## config.mk

```make
export PLATFORM = asap7
export DESIGN_NAME = jtcop_snd_latch
export DESIGN_NICKNAME = d
export VERILOG_FILES = /design/src/rtl/jtcop_snd_fifo.sv /design/src/rtl/jtcop_snd_latch.sv
export SDC_FILE = /design/constraint.sdc
export NUM_CORES = 1
export LEC_CHECK = 0
export BUFFER_PORTS_ARGS = -buffer_cell BUFx2_ASAP7_75t_R
export CORE_MARGIN = 1.2
export CORE_UTILIZATION = 45
export CORNER = WC
export CTS_CLUSTER_SIZE = 24
export DETAILED_ROUTE_END_ITERATION = 8
export GPL_TIMING_DRIVEN = 0
export PLACE_DENSITY = 0.67
export SLEW_MARGIN = 0
export SYNTH_ARGS = -nofsm -noshare
export SYNTH_HDL_FRONTEND = slang
export SYNTH_SLANG_ARGS = --single-unit
```

## constraint.sdc

```tcl
# times in ps, capacitances in fF
create_clock -name clk -period 400 [get_ports clk]
set_clock_uncertainty 20 [all_clocks]
set_input_delay 20 -clock clk [delete_from_list [all_inputs] [get_ports clk]]
set_output_delay 20 -clock clk [all_outputs]
set_load 3 [all_outputs]
```

## src/rtl/jtcop_snd_fifo.sv

```systemverilog
// Small synchronous command FIFO for the sound latch.
// The head byte is read combinationally, so the latch can load it in the same cycle the controller decides to.
module jtcop_snd_fifo #(
  parameter int AW = 2
) (
  input  logic        clk,
  input  logic        rst_n,
  input  logic        clear,
  input  logic        push,
  input  logic [7:0]  din,
  input  logic        pop,
  output logic [7:0]  dout,
  output logic [AW:0] count,
  output logic        full,
  output logic        empty
);
  localparam int DEPTH = 2 ** AW;

  logic [7:0]    mem [DEPTH];
  logic [AW-1:0] wr_ptr_reg, rd_ptr_reg;
  logic [AW:0]   count_reg;
  logic          push_ok, pop_ok;

  assign full  = (count_reg == (AW+1)'(DEPTH));
  assign empty = (count_reg == '0);
  assign count = count_reg;
  assign dout  = mem[rd_ptr_reg];

  // A pop in the same cycle frees a slot, so a push into a full FIFO still lands.
  assign pop_ok  = pop & ~empty;
  assign push_ok = push & (~full | pop_ok);

  always_ff @(posedge clk) begin
    if (rst_n && !clear && push_ok) mem[wr_ptr_reg] <= din;
  end

  always_ff @(posedge clk) begin
    if (!rst_n || clear) begin
      wr_ptr_reg <= '0;
      rd_ptr_reg <= '0;
      count_reg  <= '0;
    end else begin
      if (push_ok) wr_ptr_reg <= wr_ptr_reg + AW'(1);
      if (pop_ok)  rd_ptr_reg <= rd_ptr_reg + AW'(1);
      case ({push_ok, pop_ok})
        2'b10:   count_reg <= count_reg + (AW+1)'(1);
        2'b01:   count_reg <= count_reg - (AW+1)'(1);
        default: count_reg <= count_reg;
      endcase
    end
  end
endmodule

```

## src/rtl/jtcop_snd_latch.sv

```systemverilog
// Main-to-sound CPU command channel: queues main CPU writes and hands them to the
// sound CPU one at a time, with a guaranteed low gap on snreq between requests.
module jtcop_snd_latch #(
  parameter int AW  = 2,
  parameter int GAP = 16
) (
  input  logic        clk,
  input  logic        rst_n,
  input  logic        main_we,
  input  logic [7:0]  main_din,
  input  logic        flush,
  input  logic        snd_rd,
  output logic [7:0]  latch,
  output logic        snreq,
  output logic [AW:0] pending,
  output logic        overrun
);
  localparam int CW = (GAP > 2) ? $clog2(GAP) : 1;

  typedef enum logic [1:0] {ST_IDLE, ST_REQ, ST_GAP} state_t;

  state_t        state_reg, state_next;
  logic [7:0]    latch_reg, latch_next;
  logic          snreq_reg, snreq_next;
  logic          overrun_reg, overrun_next;
  logic [CW-1:0] cnt_reg, cnt_next;
  logic          we_reg, rd_reg;
  logic          we_rise, rd_rise;
  logic          push, pop, clear;
  logic [7:0]    head;
  logic          full, empty;

  assign we_rise = main_we & ~we_reg;
  assign rd_rise = snd_rd & ~rd_reg;

  jtcop_snd_fifo #(.AW(AW)) u_fifo (
    .clk   (clk),
    .rst_n (rst_n),
    .clear (clear),
    .push  (push),
    .din   (main_din),
    .pop   (pop),
    .dout  (head),
    .count (pending),
    .full  (full),
    .empty (empty)
  );

  always_ff @(posedge clk) begin
    if (!rst_n) begin
      state_reg   <= ST_IDLE;
      latch_reg   <= 8'h00;
      snreq_reg   <= 1'b0;
      overrun_reg <= 1'b0;
      cnt_reg     <= '0;
      we_reg      <= 1'b0;
      rd_reg      <= 1'b0;
    end else begin
      state_reg   <= state_next;
      latch_reg   <= latch_next;
      snreq_reg   <= snreq_next;
      overrun_reg <= overrun_next;
      cnt_reg     <= cnt_next;
      we_reg      <= main_we;
      rd_reg      <= snd_rd;
    end
  end

  always_comb begin
    state_next   = state_reg;
    latch_next   = latch_reg;
    snreq_next   = snreq_reg;
    overrun_next = overrun_reg;
    cnt_next     = cnt_reg;
    push         = we_rise;
    pop          = 1'b0;
    clear        = 1'b0;
    if (flush) begin
      // latch deliberately keeps its value across a flush
      clear        = 1'b1;
      push         = 1'b0;
      state_next   = ST_IDLE;
      snreq_next   = 1'b0;
      overrun_next = 1'b0;
      cnt_next     = '0;
    end else begin
      case (state_reg)
        ST_IDLE: begin
          if (!empty) begin
            latch_next = head;
            snreq_next = 1'b1;
            state_next = ST_REQ;
          end
        end
        ST_REQ: begin
          if (rd_rise) begin
            pop        = 1'b1;
            snreq_next = 1'b0;
            cnt_next   = CW'(GAP - 1);
            state_next = ST_GAP;
          end
        end
        ST_GAP: begin
          if (cnt_reg == '0) begin
            if (!empty) begin
              latch_next = head;
              snreq_next = 1'b1;
              state_next = ST_REQ;
            end else begin
              state_next = ST_IDLE;
            end
          end else begin
            cnt_next = cnt_reg - CW'(1);
          end
        end
        default: state_next = ST_IDLE;
      endcase
      if (push && full && !pop) overrun_next = 1'b1;
    end
  end

  assign latch   = latch_reg;
  assign snreq   = snreq_reg;
  assign overrun = overrun_reg;
endmodule

```

==> flow_summary_export.csv, run 1 <==
group,metric,value,unit
layout,nets,410,
route,drc,0,
power_and_ir_drop,powerDensity,5930,mW/mm2
power_and_ir_drop,clkPwrFrac,0.320,
layout,final_area,50.7,um2
sta,fmax,2.55,GHz
layout,final_cells,472,
sta,post-route-period-util,0.982,
clock_tree,clkTransAtPathRegs,42,ps
synth,yosys.area_share.adder,0,
power_and_ir_drop,p_sw,0.0000708,W
clock_tree,cts_made_buffers,9,
power_and_ir_drop,leakage,751,nW
setup_path,cpMaxStageDelayCell,"DFFHQNx1",
worst_hold_path,holdPathStages,4,
setup_path,reg2reg_depth,7,
route,drt_wl_total,691,um
power_and_ir_drop,pwr-share-comb,0.152,
synth,synthSimpleGateAreaFrac,0.209,
route,route.m4.wl,36,um
global_route,grt_usage,0.0616,
power_and_ir_drop,p_total,0.000301,W
setup_path,path_delay_family,"compound AO/OA/AOI/OAI gates",
placed_design,io_buffers,25,
synth,seq_area_frac_synth,0.408,
sta,worstMarginPinSlew,84.4,ps
worst_hold_path,hold_class,"in2reg",
global_route,grt_overflow,0,
clock_tree,h-tree-depth,3,
run,max_cap_viol_count,0,
layout,final_layout_size_suffix_gt1_frac,0.478,
setup_path,crit_end,"latch[1]",
route,wl_per_cell,1.46,um
placed_design,gp_congestion,0.524,
synth,synth_xor_area_frac,0.0197,
setup_path,crit_type,"reg2reg",
sta,setup_viol,0,
synth,synth_nets,332,
setup_path,arrival,462,ps
setup_path,critPathLaunch,"cnt_reg[1]",
power_and_ir_drop,switching_share,0.236,
floorplan,rows,35,
floorplan,start_util,0.464,
synth,synth_top_area_frac,0.408,
synth,dominantRegCellSynth,"DFFHQNx1",
layout,syn2layout_area_growth,20.3,%
synth,synth_warnings,1,
synth,syn_area,42.1,um2
global_route,grt_max_degree,11,
sta,fin_crit,393,ps
setup_path,r2r-start,"cnt_reg[1]",
floorplan,io_pins,26,
setup_path,cp-end-kind,"flip-flop",
synth,yosysTopAreaCell,"DFFHQNx1",
synth,syn_avg_cell_area,0.132,um2
floorplan,die_area,146,um2
power_and_ir_drop,peakVddDrop,0.00148,V
floorplan,core,90.8,um2
clock_tree,clock-sinks,59,
floorplan,dieHeight,12.1,um
route,drt_iter0_drc,55,
layout,antennaDiodeCount,0,
sta,fin_tns_setup,0,ps
placed_design,dp.cells,414,
setup_path,cp.required,470,ps
clock_tree,cts-root-buf,"BUFx2",
sta,drv_slew,0,
setup_path,worstReg2RegEnd,"latch[1]",
route,avgViaCountPerCell,5.89,
sta,rsz0062_at_grt,"yes",
synth,ys_top_cells_by_count,"59 x DFFHQNx1, 41 x AO21x1, 30 x INVx1, 30 x NAND2x1, 25 x NOR2x1",
setup_path,cp_slowest_stage_delay,98,ps
setup_path,cp_num_buf_inv,2,
power_and_ir_drop,p_int,0.000229,W
clock_tree,cts_buffer_depth,2,
synth,synthArstFlopShare,0,
setup_path,cp.depth,7,
global_route,grt_pass1_wl,1.17,mm
synth,syn_inst,319,
global_route,first_global_vias,2642,
synth,synth_comb_area_leader,"compound AO/OA/AOI/OAI gates",
setup_path,worstPathMaxFanout,9,
setup_path,crit_chain,"AND2x4 > AND3x2 > OA211x2 > BUFx6f > AO21x1 > OA211x2 > BUFx6f",
sta,max_slew_margin,0.736,
synth,synth.distinct_cells,33,
route,wl_m2,300,um
synth,yosys_register_bits,59,
sta,hold_ws,8.86,ps
power_and_ir_drop,seqPwrFrac,0.528,
setup_path,rrSetupSlack,7,ps
floorplan,die_w,12.1,um
route,num_vias,2779,
route,ant_nets,0,
synth,yosysMostFrequentCell,"DFFHQNx1",
synth,synth_compound_area_frac,0.231,
synth,synthTopCellsByArea,"DFFHQNx1 41%, AO21x1 8.5%, NAND2x1 6.2%",
clock_tree,clkLatencyLatePin,92,ps
placed_design,postPlaceCellArea,46.0,um2
run_status,run_status,"completed",
sta,hold_violations,0,
route,wl_m3,329,um
setup_path,start_kind,"flip-flop",
route,dr.pass1.iters,2,
clock_tree,cts_tree,"built",
layout,largest_reg_flops,32,
placed_design,dp_hpwl,490,um
[metal layers]
metal,global-route usage,part of all wire
M2,0.137,0.43
M4,0.0215,0.052
M6,0,0
M3,0.121,0.48
M5,0.0225,0.035
M7,0,0
[cells by family (layout without fill, tap and decap cells)]
logic type	after synthesis	count (layout)
AO/OA/AOI/OAI	94	94
AND/OR/NAND/NOR	94	94
XOR/XNOR	5	5
flip-flops	59	59
buffers and inverters	67	150
[tightest hold or removal path: cells and delay by family]
kind / cells / cell delay, ps
buffers and inverters: 2 / 57
AND/OR/NAND/NOR: 2 / 68
[worst min path at each step]
stage / from / to / slack (ps)
floorplan: snd_rd / rd_reg / 11
global placement: main_we / we_reg / 42
detailed placement: main_we / we_reg / 42
CTS: flush / u_fifo.count[2] / 4
global route: rst_n / cnt_reg[1] / 3
finish: rst_n / cnt_reg[1] / 9
[placed cells by master (no fill, tap or decap), drive strengths merged]
| cell | n |
|---|---|
| AO21 | 44 |
| NOR2 | 25 |
| OA211 | 22 |
| NAND3 | 2 |
| OR4 | 2 |
| OR2 | 1 |
| NAND2 | 30 |
| AOI21 | 1 |
| XNOR2 | 5 |
| OAI21 | 1 |
| AO32 | 1 |
| AND3 | 9 |
| AO211 | 2 |
| OA21 | 21 |
| INV | 41 |
| DFFHQN | 59 |
| AND2 | 16 |
| AND4 | 1 |
| OR5 | 2 |
| AND5 | 1 |
| AOI211 | 1 |
| BUF | 109 |
| AO22 | 1 |
| OR3 | 5 |
[final cells by class]
class | count | area [um2]
buffer | 24 | 3.18
tap | 70 | 2.04
fill | 495 | 40.2
inverter | 41 | 2.07
sequential | 59 | 17.2
clock buffer | 16 | 1.56
multi-input combinational | 193 | 19.4
timing repair buffer | 69 | 5.22
[stage by stage]
| stage | utilization | setup slack, ps |
|---|---|---|
| floorplan | - | 7.61 |
| global placement | 0.506 | -14.5 |
| detailed placement | 0.506 | -16.1 |
| CTS | 0.559 | 2.02 |
| global route | 0.558 | -3.62 |
| finish | 0.558 | 7.08 |
[power by group through the flow]
stage	clock network (W)	registers, W	logic (W)
4_1_cts	0.0000969	0.000159	0.0000459
6_report	0.0000962	0.000159	0.0000457
3_3_place_gp	0	0.000165	0.0000414
3_5_place_dp	0	0.000165	0.0000415
2_1_floorplan	0	0.000164	0.0000350
5_1_grt	0.000102	0.000159	0.0000487
[what timing repair did]
action                     in CTS  in global routing
setup buffers                   9                  3
gates resized for setup         0                  1
hold buffers                   32                  1
gates cloned                    0                  0
setup endpoints to repair      11                 41
pin swaps                       1                  3
hold endpoints to repair       37                  1
Power figures use the tool's default switching activity.
==> inputs of run 2 (changes only) <==
==> constraint.sdc (replaced) <==
# times in ps, capacitances in fF
create_clock -name clk -period 400 [get_ports clk]
set_clock_uncertainty 20 [all_clocks]
set_input_delay 60 -clock clk [delete_from_list [all_inputs] [get_ports clk]]
set_output_delay 60 -clock clk [all_outputs]
set_load 3 [all_outputs]
==> flow_summary_export.csv, run 2 (synthesis results as in run 1) <==
group,metric,value,unit
global_route,grt_overflow,0,
sta,worstMarginPinSlew,83.5,ps
global_route,first_global_vias,2538,
power_and_ir_drop,p_sw,0.0000701,W
layout,final_common_cell,"BUFx2",
setup_path,cp.required,470,ps
power_and_ir_drop,peakVddDrop,0.00148,V
floorplan,rows,35,
sta,fmax,2.54,GHz
global_route,grt_max_degree,11,
layout,multiInputGateArea,19.4,um2
layout,layout_common_cells,"62 x BUFx2, 59 x DFFHQNx1, 41 x AO21x1",
clock_tree,clock-sinks,59,
sta,fin_crit,393,ps
route,wl_per_cell,1.50,um
worst_hold_path,hold_class,"in2reg",
worst_hold_path,holdPathStages,3,
clock_tree,h-tree-depth,3,
sta,post-route-period-util,0.983,
clock_tree,clkLatencyLatePin,92,ps
placed_design,dp_hpwl,490,um
setup_path,cp.depth,7,
floorplan,die_area,146,um2
sta,max_slew_margin,0.739,
setup_path,critPathLaunch,"cnt_reg[1]",
global_route,grt_usage,0.0599,
sta,hold_ws,7.36,ps
power_and_ir_drop,p_total,0.000298,W
power_and_ir_drop,seqPwrFrac,0.533,
setup_path,crit_type,"reg2reg",
clock_tree,cts_made_buffers,9,
floorplan,io_pins,26,
power_and_ir_drop,leakage,729,nW
placed_design,gp_congestion,0.524,
layout,antennaDiodeCount,0,
clock_tree,cts-root-buf,"BUFx2",
clock_tree,clkTransAtPathRegs,44,ps
sta,drv_slew,0,
power_and_ir_drop,p_int,0.000227,W
setup_path,cpMaxStageDelayCell,"DFFHQNx1",
layout,syn2layout_area_growth,16.6,%
setup_path,worstPathMaxFanout,9,
setup_path,arrival,463,ps
power_and_ir_drop,powerDensity,6060,mW/mm2
floorplan,die_w,12.1,um
setup_path,path_delay_family,"compound AO/OA/AOI/OAI gates",
layout,seqCellArea,17.2,um2
power_and_ir_drop,clkPwrFrac,0.323,
route,drt_iter0_drc,58,
setup_path,cp_num_buf_inv,2,
setup_path,r2r-start,"cnt_reg[1]",
layout,nets,389,
setup_path,crit_chain,"AND2x4 > AND3x2 > OA211x2 > BUFx6f > AO21x1 > OA211x2 > BUFx6f",
run_status,run_status,"completed",
sta,setup_viol,0,
route,drt_wl_total,677,um
sta,fin_tns_setup,0,ps
global_route,grt_pass1_wl,1.13,mm
route,ant_nets,0,
setup_path,start_kind,"flip-flop",
route,dr.pass1.iters,2,
layout,largest_reg_flops,32,
floorplan,start_util,0.464,
power_and_ir_drop,pwr-share-comb,0.145,
route,drc,0,
setup_path,cp-end-kind,"flip-flop",
setup_path,reg2reg_depth,7,
floorplan,dieHeight,12.1,um
route,avgViaCountPerCell,6.06,
run,max_cap_viol_count,0,
layout,final_layout_size_suffix_gt1_frac,0.449,
sta,rsz0062_at_grt,"yes",
worst_hold_path,worstHoldStart,"main_din[1]",
placed_design,io_buffers,25,
power_and_ir_drop,switching_share,0.235,
floorplan,core,90.8,um2
layout,fill_cells,487,
clock_tree,cts_tree,"built",
clock_tree,cts_buffer_depth,2,
sta,hold_violations,0,
setup_path,cp_slowest_stage_delay,99,ps
route,num_vias,2731,
[run 2: changes by cell type in the layout (fill, tap and decap cells not counted)]
cell,change
BUFx2,-21
[run 2: path summary, 6_finish.rpt]
path / end / slack (ps)
worst max-delay path: latch[1] / 7
worst min-delay path: u_fifo.mem[0][1] / 7
worst max register to register: latch[1] / 7
worst min register to register: u_fifo.mem[3][3] / 77
[run 2: power by group through the flow]
stage               Combinational [W]  Clock [W]  Sequential, W
floorplan                   0.0000350          0       0.000164
global placement            0.0000414          0       0.000165
detailed placement          0.0000415          0       0.000165
CTS                         0.0000431  0.0000969       0.000159
global route                0.0000460   0.000102       0.000159
finish                      0.0000431  0.0000961       0.000159
[run 2: tightest hold or removal path, stage by stage]
cell and delay (ps):
BUFx2 23, BUFx2 31, AO21x1 32
[run 2: repair_timing]
action	4_1_cts	5_1_grt
resized for setup	0	1
hold buffers	10	3
setup endpoints to repair	11	41
pin swaps	1	1
hold endpoints to repair	34	3
setup buffers	9	2
cloned	0	0
[run 2: metrics by stage]
step                std cells   util  area [um2]  setup slack (ps)
finish                    451  0.541        49.1              6.69
global route              451  0.541        49.1             -3.62
CTS                       449  0.541        49.1              2.02
detailed placement        414  0.506        46.0             -16.1
global placement          414  0.506        46.0             -14.5
floorplan                 319      -        42.1              7.61
[run 2: cell type report]
| type | instances | area share |
|---|---|---|
| buffer | 24 | 0.0647 |
| clock buffer | 16 | 0.0318 |
| inverter | 41 | 0.0421 |
| multi-input combinational | 193 | 0.395 |
| sequential | 59 | 0.350 |
| tap | 70 | 0.0415 |
| timing repair buffer | 48 | 0.0751 |
[run 2: per-layer routing]
layer	wire (um)	global-route usage	vias to the layer above
M1	-	-	1157
M7	0	0	-
M2	294	0.135	1464
M3	320	0.116	84
M5	23	0.0213	0
M6	0	0	0
M4	38	0.0210	26
